### src/rtl/exception_sequencer_pkg.sv
// Shared coprocessor-0 definitions used by the exception sequencer.
//   - ExcCode constants written into Cause.ExcCode
//   - state_t: exception sequencer FSM states
//   - DEFAULT_EXCEPTION_VECTOR: general exception entry point (BEV=1)
package coprocessor0_params;

  localparam logic [4:0] EXC_INT  = 5'h00;
  localparam logic [4:0] EXC_ADEL = 5'h04;
  localparam logic [4:0] EXC_ADES = 5'h05;
  localparam logic [4:0] EXC_SYS  = 5'h08;
  localparam logic [4:0] EXC_BP   = 5'h09;
  localparam logic [4:0] EXC_RI   = 5'h0a;
  localparam logic [4:0] EXC_OV   = 5'h0c;

  localparam logic [31:0] DEFAULT_EXCEPTION_VECTOR = 32'hbfc00380;

  typedef enum logic [1:0] {
    ST_IDLE     = 2'd0,
    ST_COMMIT   = 2'd1,
    ST_FLUSH    = 2'd2,
    ST_REDIRECT = 2'd3
  } state_t;

endpackage

### src/rtl/exception_sequencer.sv
// Exception sequencer: takes an interrupt, synchronous exception or ERET from
// the WB stage and walks it through COMMIT -> FLUSH -> REDIRECT.
//
// Ports
//   clock, reset            sole clock; synchronous active-high reset
//   wb_*                    retiring instruction and its exception/ERET info
//   cp0_status_*, cp0_cause_ip, cp0_epc   current CP0 state
//   cp0_exception_valid     one-cycle strobe (COMMIT) with code/address/slot payload
//   cp0_eret_flush          one-cycle strobe (COMMIT) for ERET
//   pipeline_flush          kill IF..WB (COMMIT and FLUSH states)
//   redirect_valid/_pc/_ready   handshake to fetch
//   busy                    high whenever not IDLE
//   debug_state             current FSM state
//
// Redirect handshake: redirect_valid and redirect_pc are held stable from the
// first REDIRECT cycle until the cycle in which redirect_ready is also high;
// that cycle is the transfer and the FSM returns to IDLE on the next edge.
module exception_sequencer
  import coprocessor0_params::*;
#(
  parameter logic [31:0] EXCEPTION_VECTOR = DEFAULT_EXCEPTION_VECTOR,
  parameter int          FLUSH_CYCLES     = 2
) (
  input  logic        clock,
  input  logic        reset,
  input  logic        wb_valid,
  input  logic [31:0] wb_pc,
  input  logic        wb_in_delay_slot,
  input  logic        wb_exception,
  input  logic [4:0]  wb_exception_code,
  input  logic        wb_eret,
  input  logic        cp0_status_ie,
  input  logic        cp0_status_exl,
  input  logic [7:0]  cp0_status_im,
  input  logic [7:0]  cp0_cause_ip,
  input  logic [31:0] cp0_epc,
  output logic        cp0_exception_valid,
  output logic        cp0_eret_flush,
  output logic [4:0]  cp0_exception_code,
  output logic [31:0] cp0_exception_address,
  output logic        cp0_in_delay_slot,
  output logic        pipeline_flush,
  output logic        redirect_valid,
  output logic [31:0] redirect_pc,
  input  logic        redirect_ready,
  output logic        busy,
  output state_t      debug_state
);

  state_t      state_q, state_d;
  logic        is_eret_q, is_eret_d;
  logic [4:0]  code_q, code_d;
  logic [31:0] pc_q, pc_d;
  logic        slot_q, slot_d;
  logic [31:0] target_q, target_d;
  logic [2:0]  count_q, count_d;

  logic interrupt_pending;

  assign interrupt_pending = cp0_status_ie & ~cp0_status_exl &
                             (|(cp0_status_im & cp0_cause_ip));

  always_ff @(posedge clock) begin
    if (reset) begin
      state_q   <= ST_IDLE;
      is_eret_q <= 1'b0;
      code_q    <= 5'h00;
      pc_q      <= 32'h0;
      slot_q    <= 1'b0;
      target_q  <= 32'h0;
      count_q   <= 3'd0;
    end else begin
      state_q   <= state_d;
      is_eret_q <= is_eret_d;
      code_q    <= code_d;
      pc_q      <= pc_d;
      slot_q    <= slot_d;
      target_q  <= target_d;
      count_q   <= count_d;
    end
  end

  always_comb begin
    state_d               = state_q;
    is_eret_d             = is_eret_q;
    code_d                = code_q;
    pc_d                  = pc_q;
    slot_d                = slot_q;
    target_d              = target_q;
    count_d               = count_q;
    cp0_exception_valid   = 1'b0;
    cp0_eret_flush        = 1'b0;
    cp0_exception_code    = 5'h00;
    cp0_exception_address = 32'h0;
    cp0_in_delay_slot     = 1'b0;
    pipeline_flush        = 1'b0;
    redirect_valid        = 1'b0;
    redirect_pc           = 32'h0;

    unique case (state_q)
      ST_IDLE: begin
        if (wb_valid && (interrupt_pending || wb_exception || wb_eret)) begin
          // Interrupt beats exception beats ERET; interrupt forces code 0.
          is_eret_d = ~interrupt_pending & ~wb_exception;
          code_d    = interrupt_pending ? EXC_INT :
                      (wb_exception ? wb_exception_code : 5'h00);
          pc_d      = wb_pc;
          slot_d    = wb_in_delay_slot;
          state_d   = ST_COMMIT;
        end
      end
      ST_COMMIT: begin
        pipeline_flush = 1'b1;
        count_d        = 3'(FLUSH_CYCLES);
        state_d        = ST_FLUSH;
        if (is_eret_q) begin
          cp0_eret_flush = 1'b1;
          target_d       = cp0_epc;
        end else begin
          cp0_exception_valid   = 1'b1;
          cp0_exception_code    = code_q;
          cp0_exception_address = pc_q;
          cp0_in_delay_slot     = slot_q;
          target_d              = EXCEPTION_VECTOR;
        end
      end
      ST_FLUSH: begin
        pipeline_flush = 1'b1;
        count_d        = count_q - 3'd1;
        if (count_q <= 3'd1) begin
          count_d = 3'd0;
          state_d = ST_REDIRECT;
        end
      end
      ST_REDIRECT: begin
        redirect_valid = 1'b1;
        redirect_pc    = target_q;
        if (redirect_ready) begin
          state_d = ST_IDLE;
        end
      end
      default: state_d = ST_IDLE;
    endcase
  end

  assign busy        = (state_q != ST_IDLE);
  assign debug_state = state_q;

endmodule

### config.mk
export PLATFORM = ihp-sg13g2
export DESIGN_NAME = exception_sequencer
export DESIGN_NICKNAME = d
export VERILOG_FILES = /design/src/rtl/exception_sequencer_pkg.sv /design/src/rtl/exception_sequencer.sv
export SDC_FILE = /design/constraint.sdc
export NUM_CORES = 1
export LEC_CHECK = 0
export ABC_CLOCK_PERIOD_IN_PS = 1200
export BUFFER_PORTS_ARGS = -buffer_cell sg13g2_buf_4
export CORE_MARGIN = 20
export CORE_UTILIZATION = 52
export CTS_BUF_LIST = sg13g2_buf_8 sg13g2_buf_16
export CTS_CLUSTER_SIZE = 5
export DETAILED_ROUTE_END_ITERATION = 7
export PLACE_DENSITY = 0.83
export SETUP_SLACK_MARGIN = 0.2
export SLEW_MARGIN = 10
export SYNTH_ARGS = -nofsm -noshare
export SYNTH_HDL_FRONTEND = slang
export SYNTH_SLANG_ARGS = --single-unit
### constraint.sdc
create_clock -name clock -period 1.2 [get_ports clock]
set_input_delay 0.06 -clock clock [delete_from_list [all_inputs] [get_ports clock]]
set_output_delay 0.06 -clock clock [all_outputs]
set_load 0.005 [all_outputs]
# Yosys cells after proc, flatten, opt, wreduce, memory -nomap -nowiden
# Index checks and enable logic that the tools add are counted.
# Widths: inputs -> output; s select.
[classes]
mux = 22
n_addsub = 1
bitwise = 7
n_eq_ne = 6
n_reduce_logical = 10
n_lt_le_gt_ge = 1
[op_table]
columns = ["cell", "count"]
rows = [
  ["$mux 32", 4],
  ["$mux 5", 4],
  ["$and 8x8->8", 1],
  ["$mux 1", 8],
  ["$pmux 2 s4", 1],
  ["$reduce_or 8->1", 1],
  ["$mux 2", 3],
  ["$ne 2x2->1 const B", 3],
  ["$pmux 3 s2", 1],
  ["$eq 2x2->1 const B", 2],
  ["$reduce_bool 2->1", 2],
  ["$and 1x1->1", 3],
  ["$le 3x1->1 const B", 1],
  ["$mux 3", 1],
  ["$not 1->1", 3],
  ["$reduce_and 3->1", 1],
  ["$sub 3x1->3 const B", 1],
  ["$eq 2x1->1 const B", 1],
  ["$logic_not 2->1", 1],
  ["$logic_or 1x1->1", 2],
  ["$reduce_and 2->1", 1],
  ["$reduce_or 2->1", 1],
  ["$logic_and 1x1->1", 1],
]
[totals]
out_inout_bits = 77
in_bits = 94
word_cells = 54
regBits = 76

# Longest topological paths before layout
# Gate-level depths: netlist of the first run.
[logic_depth]
depth_word = 8
mapped_depth = 8
mapped_depth_nobuf = 4

# Least setup slack after synthesis of the first run
# OpenSTA, ideal clock, no wires.
[synth_path]
path_type = "flip-flop to flip-flop"
from = "reg state_q[1], in the netlist debug_state[1]"
to = "reg pc_q[10]"
setup_time_ps = 117
stages_incl_launch_ff = 9
path_buffers = 4
period_less_slack_ps = 1052
arrival_time_ps = 935
required_time_ps = 1083
slack_ps = 148
cell_sequence = "dfrbpq_1 > buf_8 > nor2_2 > and3_1 > buf_8 > a21o_2 > buf_8 > buf_16 > a21o_1"
[synth_between]
elab_chain_cells = 2
[synth_rtl]
columns = ["item", "line_no", "text"]
rows = [
  ["start, declared", "exception_sequencer.sv:50", "state_t state_q, state_d;"],
  ["start signal, assigned", "exception_sequencer.sv:73", "state_q <= state_d;"],
  ["$logic_not 2->1", "exception_sequencer.sv:100", "unique case (state_q)"],
  ["$reduce_and 2->1 (no line)", "--", ""],
  ["end signal, assigned", "exception_sequencer.sv:76", "pc_q <= pc_d;"],
  ["end, declared", "exception_sequencer.sv:53", "logic [31:0] pc_q, pc_d;"],
]
# Every way passes these cells.
# A chain may end at the register's enable or synchronous reset.

# Final worst setup path of the first run
[layout_path]
from = "reg state_q[0], in the netlist debug_state[0]"
to = "out cp0_exception_address[4]"
[layout_between]
elab_chain_cells = 2
[layout_rtl]
columns = ["item", "line_no", "text"]
rows = [
  ["$eq 2x1->1", "exception_sequencer.sv:100", ""],
  ["$mux 32", "exception_sequencer.sv:100", ""],
  ["end, declared", "exception_sequencer.sv:40", "output logic [31:0] cp0_exception_address,"],
]
# Every way passes these cells.

==> results.cfg, run 1 <==
[status]
status = finished, violations left
violations = max-fanout violations, negative setup slack

[routing]
ant_nets = 0
totalWireLength_um = 34820
drc = 0
first_pass_iters = 4
viasPerCell = 7.116
vias = 5878
wl_per_cell_um = 42.15
initialDrtViolationCount = 651

[clock_tree]
clk_path_buf_depth = 2
cts_tree = done
clock-sinks = 76
htreeDepth = 4
cts_made_buffers = 17
clock_latency_ps = 300
root_buffer = buf_8
clk_pin_slew_worst_paths_ps = 30

[setup_path]
endpoint = cp0_exception_address[4]
required_ps = 1140
endpoint_kind = primary output
worst_path_largest_cell_delay_ps = 210
critPathSlowestCell = dfrbpq_2
reg2reg_slack_ps = -100
r2r_end = pc_q[17]
worst-path-max-fanout = 6
critPathLaunch = debug_state[0]
arrival_ps = 1270
crit_path_start_kind = register
critical_path_class = reg -> out
r2r.worst_path.cells = 7
path_cells = nor2b_2 -> nor2b_2 -> buf_2 -> buf_8 -> and2_1 -> buf_8
r2r_start = debug_state[0]

[synthesis]
synth-simple-area-share = 0.2390
synth_mux_area_frac = 0
synth_compound_area_frac = 0.1978
syn-mean-instance-area_um2 = 16.76
netlist_top_cells_count = and2_1 (95), dfrbpq_1 (76), a21o_1 (59), nand2_1 (42), a221oi_1 (38)
synth.area.top_cells = dfrbpq_1 (47%), and2_1 (11%), a21o_1 (9.5%)
yosys.area.top_type = dfrbpq_1
synthDistinctLibCells = 26
synth_flop_cell = dfrbpq_1
synth_warnings = 1
synth_xor_area_frac = 0.001838
ys_seq_area_frac = 0.4715
synth-seq-cells = 76
synth_most_common_cell = and2_1
synth_top_area_share = 0.4715
synth_comb_area_leader = simple AND/OR/NAND/NOR gates
synth_area_mm2 = 0.007896
syn-instance-count = 471

[power]
cellLeakagePower_nw = 262.1
ir_drop_v = 0.01078
p_per_area_mw_per_mm2 = 592.9

[finish]
final_layout_size_suffix_gt1_frac = 0.3608
synthToLayoutAreaGrowth_pct = 78.22
fin_nets = 918
num_antenna_cells = 0
final_util = 0.9773
final_area_mm2 = 0.01407

[grt]
grt_pass1_wl_um = 37470
grt_use_total = 0.1291
grt_pass1_vias = 4803
grtUsagemetal3 = 0.1632
grt_max_degree = 17
globalRoutemetal4Util = 0.01499
grt.busiest_layer = Metal2
grtUsagemetal2 = 0.3647
grt_overflow = 0
antenna_found_initial = 0

[sta]
slew_viol_final = 0
timing.final.crit_share = 1.108
setup_viol = 96
skew_ps = 6.461
max_freq_mhz = 752.3
rsz0062_at_grt = yes
hold_ws_ps = 28.88
final_hold_viol_count = 0
drv_fanout = 1
tightest_slew_ps = 272.9
relSlewSlack = 0.8912
period_needed_ps = 1329
layout_setup_ws_ps = -129.2

[place]
port_buffers = 170
post-dp-hpwl_um = 16000
place_congestion = 0.5406
place_area_mm2 = 0.01089

[run]
cap_violations = 0

[die]
die_area_mm2 = 0.02664
nWellTaps = 0
io_pins = 171
die_h_um = 163.2
start_util = 0.5484
core_mm2 = 0.01440
die_width_um = 163.2
row_count = 31

[worst_hold_path]
hold_class = in -> reg
==> worst max-delay path, delay by kind of cell, from the launching register on <==
kind                   cells  cell delay [ps]
buffers and inverters      3              310
flip-flops                 1              210
AND/OR/NAND/NOR            3              450
==> report_power, final <==
part | internal [mW] | total [mW] | switching (mW)
Combinational | 0.915 | 1.59 | 0.678
Clock | 2.00 | 2.99 | 0.989
Sequential | 3.66 | 3.76 | 0.0921
==> cells in the final DEF, fill, tap and decap left out, types with 2 or more instances in the layout <==
cell / n
a21o_1: 59
a21oi_1: 5
a221oi_1: 38
a22oi_1: 6
and2_1: 74
and2_2: 21
buf_1: 35
buf_16: 32
buf_2: 21
buf_4: 127
buf_8: 85
dfrbpq_1: 74
dfrbpq_2: 2
dlygate4sd3_1: 29
inv_1: 6
nand2_1: 41
nand3b_1: 12
nand4_1: 2
nor2_1: 15
nor2_2: 2
nor2b_1: 35
nor2b_2: 2
nor3_1: 2
o21ai_1: 14
or2_1: 3
tiehi: 76
==> cell families after synthesis <==
group                  after synthesis
buffers and inverters               56
flip-flops                          76
AO/OA/AOI/OAI                      124
other                                1
XOR/XNOR                             1
AND/OR/NAND/NOR                    213
==> registers in the layout, indices dropped and copies added, names as in the netlist <==
signal / count
code_q: 5
count_q: 3
debug_state: 2
is_eret_q: 1
pc_q: 32
slot_q: 1
target_q: 32
==> layer usage <==
layer / share of wire / wire length, um
Metal5: 0.0013 / 45
Metal2: 0.50 / 17360
Metal4: 0.14 / 4906
Metal3: 0.36 / 12500
==> repair_timing <==
action | 4_1_cts | 5_1_grt
hold endpoints to repair | 27 | 1
pin swaps | 13 | 42
gates resized for setup | 113 | 94
hold buffers | 28 | 1
setup endpoints to repair | 142 | 147
gates cloned | 0 | 0
setup buffers | 25 | 17
==> layout make-up <==
class,instances,area [um2]
fillers,128,326.6
tie cells,76,551.6
repair buffers,312,5469
multi-input cells,338,3525
flip-flops and latches,76,3727
clock inverters,4,21.77
inverters,3,29.03
clock buffers,17,749.3
==> stage by stage <==
step	setup TNS [ps]	setup WS (ps)	power (mW)	cells
after floorplan	0	167.2	4.257	546
after global placement	0	43.90	4.567	733
after detailed placement	-137.9	-27.52	4.598	734
after CTS	-131.2	-15.81	7.697	808
after global routing	-9011	-166.7	8.468	826
final	-6227	-129.2	8.343	826
==> how the worst min path moves through the flow <==
stage,startpoint,endpoint,slack (ps),cells after the start
floorplan,redirect_ready,debug_state[1],130,1
global placement,redirect_ready,debug_state[1],220,2
detailed placement,redirect_ready,debug_state[1],210,2
CTS,reset,is_eret_q,10,3
global route,wb_pc[3],pc_q[3],20,3
finish,wb_pc[13],pc_q[13],30,3
(Power assumes the default switching activity.)
==> run 2, diff against run 1 <==
--- a/config.mk
+++ b/config.mk
@@ -7,7 +7,6 @@
 export LEC_CHECK = 0
 export ABC_CLOCK_PERIOD_IN_PS = 1200
 export BUFFER_PORTS_ARGS = -buffer_cell sg13g2_buf_4
-export CORE_MARGIN = 20
 export CORE_UTILIZATION = 52
 export CTS_BUF_LIST = sg13g2_buf_8 sg13g2_buf_16
 export CTS_CLUSTER_SIZE = 5
==> run 2 against run 1 <==
  * The flow still finishes with violations (max-fanout violations, negative setup slack)
  * Utilization decreased by 5.3 points
  * Wire length decreased by 17%
  * Final cell count increased by 0.73%
  * Hold slack got worse by 7.5 ps
  * Flip-flop and latch count unchanged
  * Cell area decreased by 2.4%
  * Critical path depth unchanged
  * Clock skew increased by 1.2 ps
  * Maximum frequency increased by 2.6%
  * Total power decreased by 2.1%
  * Critical path type unchanged
  * Largest cell class unchanged
==> results.cfg, run 2 (same netlist as run 1, synthesis figures left out) <==
[setup_path]
critPathLaunch = debug_state[0]
worst-path-max-fanout = 7
critical_path_class = reg -> out
r2r_end = pc_q[3]
path_depth = 6
critPathSlowestCell = dfrbpq_2
path_cells = nor2b_2 -> nor2b_2 -> buf_8 -> buf_8 -> and2_1 -> buf_4
arrival_ps = 1240
crit_family = simple AND/OR/NAND/NOR gates
r2r.worst_path.cells = 10
path_buf_inv = 3
endpoint = cp0_exception_address[9]
worst_path_largest_cell_delay_ps = 200
crit_path_start_kind = register
endpoint_kind = primary output
reg2reg_slack_ps = -90
required_ps = 1140
r2r_start = debug_state[0]

[die]
row_count = 32
start_util = 0.5313
core_mm2 = 0.01486
die_area_mm2 = 0.02504
nWellTaps = 0
die_width_um = 158.2
die_h_um = 158.2
io_pins = 171

[power]
swShare = 0.1992
combPwrFrac = 0.181
clock_power_share = 0.360
ir_drop_v = 0.01517
sequentialPowerShare = 0.459
p_switching_mw = 1.627
intPower_mw = 6.543
p_per_area_mw_per_mm2 = 595.1
cellLeakagePower_nw = 266.9

[finish]
final_layout_size_suffix_gt1_frac = 0.3486
largestRegisters = pc_q: 32 flops, target_q: 32 flops, code_q: 5 flops
final_area_mm2 = 0.01373
num_antenna_cells = 0
fin_nets = 924
layout_commonest_cell = buf_4
synthToLayoutAreaGrowth_pct = 73.90
fill_cells = 332
layout_common_cells = buf_4 (157), and2_1 (82), tiehi (76), dfrbpq_1 (74), buf_8 (60)
final_util = 0.9238

[grt]
grt_pass1_vias = 4758
grt_use_total = 0.1283
grt_max_degree = 17
grt_overflow = 0
antenna_found_initial = 0
grt_pass1_wl_um = 35300

[sta]
rsz0062_at_grt = yes
final_hold_viol_count = 0
layout_setup_ws_ps = -95.70
drv_fanout = 1
setup_viol = 83
relSlewSlack = 0.9060
max_freq_mhz = 771.8
skew_ps = 7.648
tightest_slew_ps = 235.6
timing.final.crit_share = 1.080
slew_viol_final = 0
period_needed_ps = 1296

[clock_tree]
htreeDepth = 4
clk_path_buf_depth = 2
cts_made_buffers = 17
clk_pin_slew_worst_paths_ps = 30
root_buffer = buf_8
clock-sinks = 76
cts_tree = done
clock_latency_ps = 300

[place]
port_buffers = 170
post-dp-hpwl_um = 15410
place_area_mm2 = 0.01092
place_congestion = 0.5406

[routing]
first_pass_iters = 7
viasPerCell = 6.393
vias = 5319
initialDrtViolationCount = 600
ant_nets = 0
wl_per_cell_um = 34.69
drc = 0
totalWireLength_um = 28860

[run]
cap_violations = 0

[status]
status = finished, violations left
violations = max-fanout violations, negative setup slack

[worst_hold_path]
hold_class = in -> reg
## run 2: changes by cell type in the layout (fill, tap and decap cells not counted), moves of 3 or more
cell / before / now
buf_4: 127 / 157
and2_1: 74 / 82
buf_1: 35 / 48
and2_2: 21 / 13
buf_8: 85 / 60
buf_16: 32 / 27
a21oi_1: 5 / 2
buf_2: 21 / 15
a21oi_2: 1 / 4
## run 2: worst min-delay path by stage
| stage | start | end | slack (ps) | cells past startpoint |
|---|---|---|---|---|
| final | wb_pc[24] | pc_q[24] | 20 | 3 |
| after global placement | redirect_ready | debug_state[1] | 210 | 2 |
| after floorplan | redirect_ready | debug_state[1] | 130 | 1 |
| after global routing | wb_pc[21] | pc_q[21] | 10 | 3 |
| after CTS | reset | is_eret_q | 10 | 3 |
| after detailed placement | redirect_ready | debug_state[1] | 220 | 2 |
## run 2: area by class of cell
| type | instances | area [um2] | share of cell area |
|---|---|---|---|
| repair buffers | 318 | 5111 | 0.3722 |
| flip-flops and latches | 76 | 3727 | 0.2714 |
| multi-input cells | 338 | 3542 | 0.2579 |
| clock buffers | 17 | 749.3 | 0.05457 |
| tie cells | 76 | 551.6 | 0.04017 |
| inverters | 3 | 29.03 | 0.002114 |
| clock inverters | 4 | 21.77 | 0.001586 |
## run 2: tightest hold or removal path: cells and delay by family
family / cells / cell delay (ps)
compound gates: 1 / 110
buf+inv: 1 / 60
simple gates: 1 / 60
## run 2: per-stage QoR
stage	TNS [ps]	instances	worst slack, ps	total power [mW]	hold slack [ps]
CTS	0	808	28.87	7.705	11.41
detailed placement	0	736	76.28	4.603	215.1
floorplan	0	546	167.2	4.257	131.3
global placement	0	736	112.4	4.575	213.6
global route	-8655	832	-140.5	8.372	11.33
finish	-4968	832	-95.70	8.171	21.41
## run 2: power by group through the flow
stage,logic [mW],clock network [mW],registers [mW]
floorplan,0.525,0,3.73
global placement,0.818,0,3.76
detailed placement,0.840,0,3.76
CTS,1.09,2.88,3.73
global route,1.56,3.06,3.76
finish,1.48,2.94,3.75
## run 2: timing repair
item | in CTS | in global routing
resized for setup | 71 | 81
setup buffers | 23 | 24
gates cloned | 0 | 0
hold buffers | 28 | 0
pin swaps | 12 | 36
endpoints found under the setup margin | 139 | 148
endpoints found under the hold margin | 27 | 0
## run 2: metal layers
layer,up-vias,global-route usage,part of all wire,wire (um)
Metal5,-,0,0.0017,48
Metal3,438,0.1571,0.36,10350
Metal4,9,0.009712,0.13,3645
Metal1,2328,-,-,-
Metal2,2544,0.3725,0.51,14810
==> run 3, diff against run 2 <==
--- a/config.mk
+++ b/config.mk
@@ -7,11 +7,13 @@
 export LEC_CHECK = 0
 export ABC_CLOCK_PERIOD_IN_PS = 1200
 export BUFFER_PORTS_ARGS = -buffer_cell sg13g2_buf_4
+export CORE_ASPECT_RATIO = 0.9
 export CORE_UTILIZATION = 52
 export CTS_BUF_LIST = sg13g2_buf_8 sg13g2_buf_16
 export CTS_CLUSTER_SIZE = 5
 export DETAILED_ROUTE_END_ITERATION = 7
 export PLACE_DENSITY = 0.83
+export REMOVE_ABC_BUFFERS = 1
 export SETUP_SLACK_MARGIN = 0.2
 export SLEW_MARGIN = 10
 export SYNTH_ARGS = -nofsm -noshare
==> run 3 against run 2 <==
  * The run still ends with max-fanout violations, negative setup slack unresolved
  * Via count is 5.4% lower
  * Clock skew is 3.7 ps lower
  * Combinational power is 11% lower
  * Final cell count is 1.7% lower
  * Clock power is 1% lower
  * Largest power group unchanged
  * Non-clock buffer count is 14 lower
  * Sequential share of layout area is 1.0 points higher
  * Cell area is 3.7% lower
  * Count of clock-buffer cells in the layout stayed put
  * Total power is 2.7% lower
  * Wire length is 9.6% lower
==> results.cfg, run 3 (same netlist as run 1, synthesis figures left out) <==
[place]
place_congestion = 0.5752
numPlacedInstances = 737
port_buffers = 170
post-dp-hpwl_um = 15580
place_area_mm2 = 0.01086

[routing]
ant_nets = 0
initialDrtViolationCount = 487
wl_per_cell_um = 31.89
totalWireLength_um = 26080
viasPerCell = 6.153
first_pass_iters = 5
vias = 5033
drc = 0

[setup_path]
critPathSlowestCell = dfrbpq_2
crit_path_start_kind = register
crit_family = simple AND/OR/NAND/NOR gates
worst_path_largest_cell_delay_ps = 200
path_common_cell = buf_8
path_buf_inv = 3
endpoint_kind = primary output
critical_path_class = reg -> out
path_cells = nor2b_2 -> nor2b_2 -> buf_8 -> buf_8 -> and2_1 -> buf_8
r2r_start = debug_state[0]
r2r.worst_path.cells = 8
arrival_ps = 1200
reg2reg_slack_ps = 0
required_ps = 1140
r2r_end = pc_q[17]
worst-path-max-fanout = 6

[clock_tree]
cts_tree = done
cts_made_buffers = 17
root_buffer = buf_8
clk_path_buf_depth = 2
clock_latency_ps = 290
clock-sinks = 76
clk_pin_slew_worst_paths_ps = 30
htreeDepth = 4

[worst_hold_path]
min-delay-start = wb_pc[0]
holdPathEnd = pc_q[0]
hold_class = in -> reg
holdPathStages = 3

[sta]
final_hold_viol_count = 0
tns_ps = -1447
rsz0062_at_grt = yes
skew_ps = 3.974
timing.final.crit_share = 1.046
hold_ws_ps = 33.70
setup_viol = 54
period_needed_ps = 1256
slew_viol_final = 0
max_freq_mhz = 796.3
drv_fanout = 1
tightest_slew_ps = 225.5
layout_setup_ws_ps = -55.78
relSlewSlack = 0.9101

[finish]
final_cells = 818
fin_nets = 910
final_layout_size_suffix_gt1_frac = 0.3399
num_antenna_cells = 0
final_area_mm2 = 0.01323
fill_cells = 385
synthToLayoutAreaGrowth_pct = 67.51
largestRegisters = pc_q: 32 flops, target_q: 32 flops, code_q: 5 flops
layout_commonest_cell = buf_4
layout_common_cells = buf_4 (150), and2_1 (79), tiehi (76), dfrbpq_1 (74), a21o_1 (59)

[die]
io_pins = 171
row_count = 30
die_area_mm2 = 0.02505
start_util = 0.5373
die_h_um = 151.9
core_mm2 = 0.01470
die_width_um = 164.9
nWellTaps = 0

[grt]
antenna_found_initial = 0
grt_pass1_wl_um = 35560
grt_pass1_vias = 4963
grt_use_total = 0.1246
grt_max_degree = 17
grt_overflow = 0

[run]
cap_violations = 0

[status]
status = finished, violations left
violations = max-fanout violations, negative setup slack

[power]
cellLeakagePower_nw = 268.3
p_per_area_mw_per_mm2 = 600.8
ir_drop_v = 0.03719
run 3: cell count changes in the layout (fill, tap and decap cells not counted), sizes merged:
| cell | previous run | this run |
|---|---|---|
| dlygate4sd3 | 28 | 27 |
| buf | 307 | 294 |
run 3: power breakdown:
group,internal [mW],switching (mW)
Combinational,0.765,0.544
Sequential,3.66,0.0780
Clock,2.00,0.893
run 3: how the worst max path moves through the flow:
stage / start / endpoint / slack, ps / cells past startpoint
finish: debug_state[0] / cp0_exception_address[30] / -60 / 6
global route: debug_state[0] / cp0_exception_address[30] / -120 / 6
CTS: debug_state[0] / cp0_exception_address[29] / -10 / 6
detailed placement: debug_state[1] / pc_q[25] / -40 / 7
global placement: debug_state[1] / target_q[14] / 60 / 6
floorplan: cp0_cause_ip[2] / pc_q[0] / -760 / 4
run 3: cell type report:
| class | instances | area (um2) | area share |
|---|---|---|---|
| clock buffers | 17 | 749.3 | 0.05665 |
| multi-input cells | 338 | 3509 | 0.2653 |
| inverters | 3 | 16.33 | 0.001235 |
| tie cells | 76 | 551.6 | 0.04170 |
| flip-flops and latches | 76 | 3727 | 0.2818 |
| repair buffers | 304 | 4652 | 0.3517 |
| clock inverters | 4 | 21.77 | 0.001646 |
run 3: repair_timing:
item / in CTS / in global routing
hold buffers: 27 / 0
gates resized for setup: 105 / 39
setup endpoints to repair: 143 / 145
setup buffers: 27 / 6
gates cloned: 0 / 0
hold endpoints to repair: 27 / 0
pin swaps: 21 / 6
run 3: worst min-delay path, stage by stage:
cell     delay, ps
buf_4           60
nor2b_1         70
a21o_1         110
run 3: metal layers:
layer / global-route usage / up-vias / routed length, um
Metal3: 0.1866 / 332 / 10460
Metal5: 0 / - / 73
Metal1: - / 2292 / -
Metal4: 0.005103 / 13 / 2061
Metal2: 0.3188 / 2396 / 13490
run 3: through the flow:
| step | util | setup WS (ps) | power (mW) |
|---|---|---|---|
| floorplan | - | -758.3 | 4.088 |
| global placement | 0.7388 | 64.85 | 4.562 |
| detailed placement | 0.7393 | -42.71 | 4.593 |
| CTS | 0.8816 | -12.11 | 7.725 |
| global route | 0.9000 | -115.3 | 8.156 |
| finish | 0.9000 | -55.78 | 7.947 |
